===== src/rtl/bht_update_controller_if.sv =====
// Update-request and BHT maintenance-port bundle shared by the update controller and its environment.
// The slave modport is the controller's view; the master modport is the MEM stage plus RAM side.
interface bht_update_controller_if #(
    parameter int INDEX_W = 8
);
    logic               upd_valid;
    logic               upd_ready;
    logic [INDEX_W-1:0] upd_index;
    logic               upd_taken;

    logic [INDEX_W-1:0] mem_addr;
    logic               mem_re;
    logic [1:0]         mem_rdata;
    logic               mem_we;
    logic [1:0]         mem_wdata;

    modport master (
        output upd_valid, upd_index, upd_taken, mem_rdata,
        input  upd_ready, mem_addr, mem_re, mem_we, mem_wdata
    );

    modport slave (
        input  upd_valid, upd_index, upd_taken, mem_rdata,
        output upd_ready, mem_addr, mem_re, mem_we, mem_wdata
    );
endinterface


===== src/rtl/bht_update_controller.sv =====
// Owns every write into the BHT: sweeps the table to INIT_VAL after reset or flush, and
// applies queued resolved-branch updates as read-modify-write of the 2-bit saturating counters.
module bht_update_controller #(
    parameter int         INDEX_W    = 8,
    parameter logic [1:0] INIT_VAL   = 2'b00,
    parameter int         FIFO_DEPTH = 2
) (
    input  logic                    clk,
    input  logic                    rst_n,
    bht_update_controller_if.slave  bus,
    input  logic                    flush_req,
    output logic                    init_done,
    output logic                    busy
);
    localparam int PTR_W = (FIFO_DEPTH > 1) ? $clog2(FIFO_DEPTH) : 1;
    localparam int CNT_W = $clog2(FIFO_DEPTH + 1);
    localparam logic [INDEX_W-1:0] LAST_IDX = '1;

    typedef enum logic [1:0] {
        SWEEP,
        IDLE,
        RD,
        WR
    } state_t;

    state_t             state;
    logic [INDEX_W-1:0] sweep_ctr;

    logic [INDEX_W-1:0] fifo_index [FIFO_DEPTH];
    logic               fifo_taken [FIFO_DEPTH];
    logic [PTR_W-1:0]   wr_ptr;
    logic [PTR_W-1:0]   rd_ptr;
    logic [CNT_W-1:0]   count;
    logic [CNT_W-1:0]   count_next;

    logic               fifo_full;
    logic               fifo_empty;
    logic               push;
    logic               pop;
    logic [INDEX_W-1:0] head_index;
    logic               head_taken;

    function automatic logic [PTR_W-1:0] ptr_inc(input logic [PTR_W-1:0] p);
        return (p == PTR_W'(FIFO_DEPTH - 1)) ? '0 : p + PTR_W'(1);
    endfunction

    function automatic logic [1:0] sat(input logic [1:0] v, input logic taken);
        if (taken)
            return (v == 2'b11) ? v : v + 2'b01;
        else
            return (v == 2'b00) ? v : v - 2'b01;
    endfunction

    assign fifo_full  = (count == CNT_W'(FIFO_DEPTH));
    assign fifo_empty = (count == '0);
    assign head_index = fifo_index[rd_ptr];
    assign head_taken = fifo_taken[rd_ptr];

    // Ready uses the pre-pop full flag, so a full queue refuses even while WR frees a slot.
    assign bus.upd_ready = (state != SWEEP) && !fifo_full && !flush_req;
    assign push          = bus.upd_valid && bus.upd_ready;
    assign pop           = (state == WR);
    assign count_next    = count + CNT_W'(push) - CNT_W'(pop);

    assign init_done = (state != SWEEP);
    assign busy      = (state != IDLE);

    // Enables are gated by rst_n so nothing reaches the RAM the moment reset falls.
    always_comb begin
        bus.mem_addr  = head_index;
        bus.mem_re    = 1'b0;
        bus.mem_we    = 1'b0;
        bus.mem_wdata = sat(bus.mem_rdata, head_taken);
        case (state)
            SWEEP: begin
                bus.mem_we    = rst_n;
                bus.mem_addr  = sweep_ctr;
                bus.mem_wdata = INIT_VAL;
            end
            RD:      bus.mem_re = rst_n;
            WR:      bus.mem_we = rst_n;
            default: ;
        endcase
    end

    always_ff @(posedge clk) begin
        if (push) begin
            fifo_index[wr_ptr] <= bus.upd_index;
            fifo_taken[wr_ptr] <= bus.upd_taken;
        end
    end

    always_ff @(posedge clk or negedge rst_n) begin
        if (!rst_n) begin
            state     <= SWEEP;
            sweep_ctr <= '0;
            wr_ptr    <= '0;
            rd_ptr    <= '0;
            count     <= '0;
        end else if (flush_req) begin
            state     <= SWEEP;
            sweep_ctr <= '0;
            wr_ptr    <= '0;
            rd_ptr    <= '0;
            count     <= '0;
        end else begin
            if (push)
                wr_ptr <= ptr_inc(wr_ptr);
            if (pop)
                rd_ptr <= ptr_inc(rd_ptr);
            count <= count_next;
            case (state)
                SWEEP: begin
                    sweep_ctr <= sweep_ctr + INDEX_W'(1);
                    if (sweep_ctr == LAST_IDX)
                        state <= IDLE;
                end
                IDLE: begin
                    if (!fifo_empty)
                        state <= RD;
                end
                RD: state <= WR;
                WR: state <= (count_next != '0) ? RD : IDLE;
                default: state <= SWEEP;
            endcase
        end
    end
endmodule

===== src/flat_wrapper.sv =====
// flat-port wrapper written by rule: the top's interface ports become plain ports
module bht_update_controller_flat 
#(
    parameter int         INDEX_W    = 8,
    parameter logic [1:0] INIT_VAL   = 2'b00,
    parameter int         FIFO_DEPTH = 2
)
  (clk, rst_n, flush_req, init_done, busy, bus_upd_valid, bus_upd_index, bus_upd_taken, bus_mem_rdata, bus_upd_ready, bus_mem_addr, bus_mem_re, bus_mem_we, bus_mem_wdata);
  bht_update_controller_if #(.INDEX_W(INDEX_W)) bus_i ();
  input  logic clk;
  input  logic rst_n;
  input  logic flush_req;
  output logic init_done;
  output logic busy;
  input wire logic [$bits(bus_i.upd_valid)-1:0] bus_upd_valid;
  input wire logic [$bits(bus_i.upd_index)-1:0] bus_upd_index;
  input wire logic [$bits(bus_i.upd_taken)-1:0] bus_upd_taken;
  input wire logic [$bits(bus_i.mem_rdata)-1:0] bus_mem_rdata;
  output wire logic [$bits(bus_i.upd_ready)-1:0] bus_upd_ready;
  output wire logic [$bits(bus_i.mem_addr)-1:0] bus_mem_addr;
  output wire logic [$bits(bus_i.mem_re)-1:0] bus_mem_re;
  output wire logic [$bits(bus_i.mem_we)-1:0] bus_mem_we;
  output wire logic [$bits(bus_i.mem_wdata)-1:0] bus_mem_wdata;
  assign bus_i.upd_valid = bus_upd_valid;
  assign bus_i.upd_index = bus_upd_index;
  assign bus_i.upd_taken = bus_upd_taken;
  assign bus_i.mem_rdata = bus_mem_rdata;
  assign bus_upd_ready = bus_i.upd_ready;
  assign bus_mem_addr = bus_i.mem_addr;
  assign bus_mem_re = bus_i.mem_re;
  assign bus_mem_we = bus_i.mem_we;
  assign bus_mem_wdata = bus_i.mem_wdata;
  bht_update_controller #(.INDEX_W(INDEX_W), .INIT_VAL(INIT_VAL), .FIFO_DEPTH(FIFO_DEPTH)) u_core (.clk(clk), .rst_n(rst_n), .bus(bus_i), .flush_req(flush_req), .init_done(init_done), .busy(busy));
endmodule

===== config.mk =====
export PLATFORM = ihp-sg13g2
export DESIGN_NAME = bht_update_controller_flat
export DESIGN_NICKNAME = d
export VERILOG_FILES = /design/src/rtl/bht_update_controller_if.sv /design/src/rtl/bht_update_controller.sv /design/src/flat_wrapper.sv
export SDC_FILE = /design/constraint.sdc
export NUM_CORES = 1
export LEC_CHECK = 0
export ABC_AREA = 1
export BUFFER_PORTS_ARGS = -buffer_cell sg13g2_buf_4
export CAP_MARGIN = 15
export CORE_MARGIN = 22
export CORE_UTILIZATION = 39
export CTS_CLUSTER_DIAMETER = 120
export CTS_CLUSTER_SIZE = 6
export DETAILED_ROUTE_END_ITERATION = 10
export GPL_TIMING_DRIVEN = 0
export PLACE_DENSITY = 0.7
export SLEW_MARGIN = 5
export SYNTH_ARGS = -nofsm -noshare
export SYNTH_HDL_FRONTEND = slang
export SYNTH_SLANG_ARGS = --single-unit
export TNS_END_PERCENT = 5

===== constraint.sdc =====
create_clock -name clk -period 2.5 [get_ports clk]
set_input_delay 0.75 -clock clk [delete_from_list [all_inputs] [get_ports clk]]
set_output_delay 0.75 -clock clk [all_outputs]
set_load 0.02 [all_outputs]

# Word-level counts from Yosys, hierarchy flattened
# Memory sizes are Yosys's and may differ from the RTL's.
# Cells that the tools add are included.
[totals]
ram_bits = 18
mem_bits_ro = 0
inputBits = 15
n_memories = 2
latchBits = 0
word_cells = 61
regBits = 14
[classes]
mux = 23
reduce_logical = 15
n_eq_ne = 9
n_bitwise = 0
n_shift = 0
mul = 0
add_sub_neg = 7
n_lt_le_gt_ge = 0
n_div = 0
[memory_table]
columns = ["name", "depth", "word_bits", "read_ports", "rd_clocked_by_memory_dff", "write_ports", "line_no", "rtl"]
rows = [
  ["u_core.fifo_index", 2, 8, 1, 0, 1, "bht_update_controller.sv:29", "logic [INDEX_W-1:0] fifo_index [FIFO_DEPTH];"],
  ["u_core.fifo_taken", 2, 1, 1, 0, 1, "bht_update_controller.sv:30", "logic fifo_taken [FIFO_DEPTH];"],
]
[ops]
columns = ["cell", "count"]
rows = [
  ["2-to-1 mux 8 bit", 3],
  ["2-to-1 mux 2 bit", 9],
  ["2-to-1 mux 1 bit", 10],
  ["nonzero test 2 bit", 5],
  ["adder 8 x 1 -> 8 bit, second input constant", 1],
  ["== test 2 bit, second input constant", 4],
  ["== test 8 bit, second input constant", 1],
  ["case mux 2 bit (4 select lines)", 1],
  ["logical NOT 2 bit", 3],
  ["logical AND 1 bit", 3],
  ["!= test 3 x 2 -> 1 bit, second input constant", 1],
  ["!= test 3 bit, second input constant", 1],
  ["adder 1 bit, second input constant", 2],
  ["adder 2 x 1 -> 2 bit", 1],
  ["adder 2 x 1 -> 2 bit, second input constant", 1],
  ["== test 2 x 1 -> 1 bit, second input constant", 1],
  ["logical NOT 1 bit", 2],
  ["!= test 2 x 1 -> 1 bit, second input constant", 1],
  ["AND reduction 2 bit", 1],
  ["OR reduction 2 bit", 1],
  ["subtractor 2 x 1 -> 2 bit", 1],
  ["subtractor 2 x 1 -> 2 bit, second input constant", 1],
]

# Depth between registers and ports, before layout
[logic_depth]
depth_word = 11
depth_mapped = 11

# Worst setup path before layout
# No wires, ideal clock.
[synth_path]
path_type = "input -> output"
start = "input port flush_req"
end = "output port bus_upd_ready"
t_required_ns = 1.750
t_arrival_ns = 1.164
slack_ns = 0.586
stages = 2
path_cell_list = "buf_1 -> nor3_1"
[synth_via]
elab_chain_len = 2
[synth_rtl]
columns = ["element", "line_no", "rtl"]
rows = [
  ["start, declared", "flat_wrapper.sv:12", "input logic flush_req;"],
  ["logical NOT 1 bit", "bht_update_controller.sv:60", "assign bus.upd_ready = (state != SWEEP) && !fifo_full && !flush_req;"],
  ["logical AND 1 bit", "bht_update_controller.sv:60", ""],
  ["end, declared", "flat_wrapper.sv:19", "output wire logic [$bits(bus_i.upd_ready)-1:0] bus_upd_ready;"],
]
# Every way passes these cells.

# Worst setup path after layout
# Ends and elaborated chain as after synthesis.

==> flow_summary.ini <==
[status]
status = completed

[setup_path]
cp-start-kind = primary input
r2r-end = u_core.fifo_index[0][7]$_DFFE_PP_
crit_arrival_ns = 1.41
path_max_fanout = 8
cpMaxStageDelayCell = nor3_1
crit_path_max_incr_delay_ns = 0.19
end_kind = primary output
required_ns = 1.75
crit_path_cell_trace = buf_4, buf_1, buf_1, nor3_1, buf_4
rr_startpoint = u_core.state[0]$_DFFE_PN0P_
crit_type = primary input to primary output
regToRegSetupSlack_ns = 0.86
r2r_cells = 8

[drt]
drc = 0
drtPass1Iterations = 4
viasPerCell = 5.32
drt-initial-drc-count = 63
drt_wl_total_mm = 5.51
num_vias = 1304
ant_nets = 0
wl_per_cell_um = 22.5

[die]
start_util_pct = 40.8
tapCellCount = 0
rows = 22
ioPinCount = 30
die_area_um2 = 17100
die_w_um = 131
core_um2 = 7190
die_h_um = 131

[power]
combinationalPowerShare_pct = 33.0
finalPower_uw = 1810
power_per_cell_area_nw_per_um2 = 495
pwr-share-seq_pct = 53.3
pwr-share-clk_pct = 13.7
p_switching_uw = 488
power.internal_uw = 1330
power_switching_share_pct = 26.9
total_leakage_power_uw = 0.239
ir_drop_mv = 3.12

[timing]
hold_violations = 0
setup_tns_ns = 0
drv_fanout = 0
final_max_slew_viol_count = 0
slew_headroom_pct = 88.5
timing.final.crit_share_pct = 86.4
finalSetupViolCount = 0
finClkSkew_ns = 0.00388
fin_hold_ws_ns = 0.314
max_freq_ghz = 0.463
rsz0062_at_grt = no
min_period_ns = 2.16
worstMarginPinSlew_ns = 0.287

[final_layout]
syn_to_final_growth_pct = 25.0
regArea_um2 = 1570
stdcell_count = 245
fillers = 421
nets = 262
antennaDiodeCount = 0
fin_util_pct = 51.0
multi_input_area_um2 = 1150
drive_gt1_share_pct = 19.2

[clock_tree]
worstSkewPairLatency_ns = 0.23
cts_tree = done
clockBufferDepth = 2
root_buffer = buf_4
cts_num_sinks = 32
cts_setup_buffers = 0
cts_max_level = 3
path_clk_slew_ns = 0.04
hold_buffers = 0
numCtsBuffers = 9
post_cts_resized = 0

[min_path]
hold_depth = 2
hold_end = u_core.fifo_index[0][6]$_DFFE_PP_
min_path_type = register to register
holdCritStartpoint = u_core.fifo_index[0][6]$_DFFE_PP_

[synth]
syn_area_um2 = 2930
synth_compound_area_share_pct = 10.2
synth_flop_cell = dfrbpq_1
synthMuxAreaShare_pct = 8.66
synth_comb_area_leader = simple AND/OR/NAND/NOR gates
synth_cell_types = 24
seq_area_frac_synth_pct = 53.4
synth_xor_area_share_pct = 0.990
yosys.area_share.simple_pct = 19.4
yosysWarnings = 1
postSynthCellCount = 182
synth-seq-cells = 32
syn_area_per_cell_um2 = 16.1

[run]
drv_cap = 0

[grt]
grtUsageTotal_pct = 4.83
grt_overflow = 0
grt_max_degree = 9
grt_pass1_wl_mm = 8.81
grt_pass1_vias = 1397
antenna_found_initial = 0

[place]
dp_hpwl_mm = 4.37
placed_cells = 236
portBuffers = 29
gp_congestion = 0.497
-- registers in the layout, summed over array words and instances, names as in the netlist --
| register | flops |
|---|---|
| u_core.fifo_index | 16 |
| u_core.sweep_ctr | 8 |
| u_core.count | 2 |
| u_core.fifo_taken | 2 |
| u_core.state | 2 |
| u_core.rd_ptr | 1 |
| u_core.wr_ptr | 1 |
-- synth_stat cells, drive strengths merged (2+ instances only) --
master,n,area (µm²)
nand3,5,45.4
nor2,19,152
buf,5,54.4
mux2,14,254
xnor2,2,29.0
a21oi,13,118
dfrbpq,32,1570
inv,27,154
a22oi,5,54.2
nor2b,5,49.0
o21ai,14,127
nand2b,2,18.1
nand2,25,181
nor3,10,90.7
-- final cells by class --
type	instances	share of cell area, %
sequential	32	42.8
multi-input combinational	117	31.4
timing repair buffer	37	13.1
inverter	27	4.21
clock buffer	9	3.56
tie	18	3.56
buffer	5	1.48
-- cells in the final DEF (no fill, tap or decap) --
cell type and instances:
buf_4 38, dfrbpq_1 32, inv_1 25, nand2_1 25
tiehi 18, nor2_1 15, o21ai_1 14, mux2_1 14
a21oi_1 13, buf_1 11, nor3_1 10, a22oi_1 5
nand3_1 5, nor2_2 4, nor2b_1 4, nand2b_1 2
xnor2_1 2, inv_4 1, inv_2 1, nor2b_2 1
and2_1 1, buf_2 1, buf_8 1, nor4_1 1
nand4_1 1
-- per-layer routing --
layer	part of all wire (%)	track usage (%)	routed length, µm	vias to the layer above
Metal1	-	-	-	729
Metal2	55	12.7	3050	560
Metal3	44	7.33	2410	15
Metal4	0.80	0	44	0
Metal5	0	0	0	-
-- per-stage QoR --
step	worst slack [ns]	area, µm²
after floorplan	0.586	3060
after global placement	0.418	3480
after detailed placement	0.339	3540
after CTS	0.335	3670
after global routing	0.268	3670
final	0.340	3670
-- power by group through the flow --
stage,sequential (µW),clock (µW),combinational [µW]
global route,980,277,662
global placement,973,0,587
finish,967,248,598
CTS,970,256,613
detailed placement,978,0,610
floorplan,957,0,362
-- worst max-delay path, delay by kind of cell --
| kind | cells | cell delay [ns] |
|---|---|---|
| buffers and inverters | 4 | 0.47 |
| and+or+nand+nor | 1 | 0.19 |
-- logic make-up after synthesis --
group / Yosys count
XOR/XNOR: 2
buffers and inverters: 32
multiplexers: 14
AND/OR/NAND/NOR: 69
flip-flops: 32
AO/OA/AOI/OAI: 32
other: 1
-- worst max-delay path by stage --
stage	start	to	depth (start not counted)
3_5_place_dp	flush_req	bus_upd_ready	5
6_report	flush_req	bus_upd_ready	5
4_1_cts	flush_req	bus_upd_ready	5
2_1_floorplan	flush_req	bus_upd_ready	2
3_3_place_gp	flush_req	bus_upd_ready	4
5_1_grt	u_core.state[0]$_DFFE_PN0P_	bus_mem_addr[4]	7
Note: power is estimated with default switching activity, not from simulation.
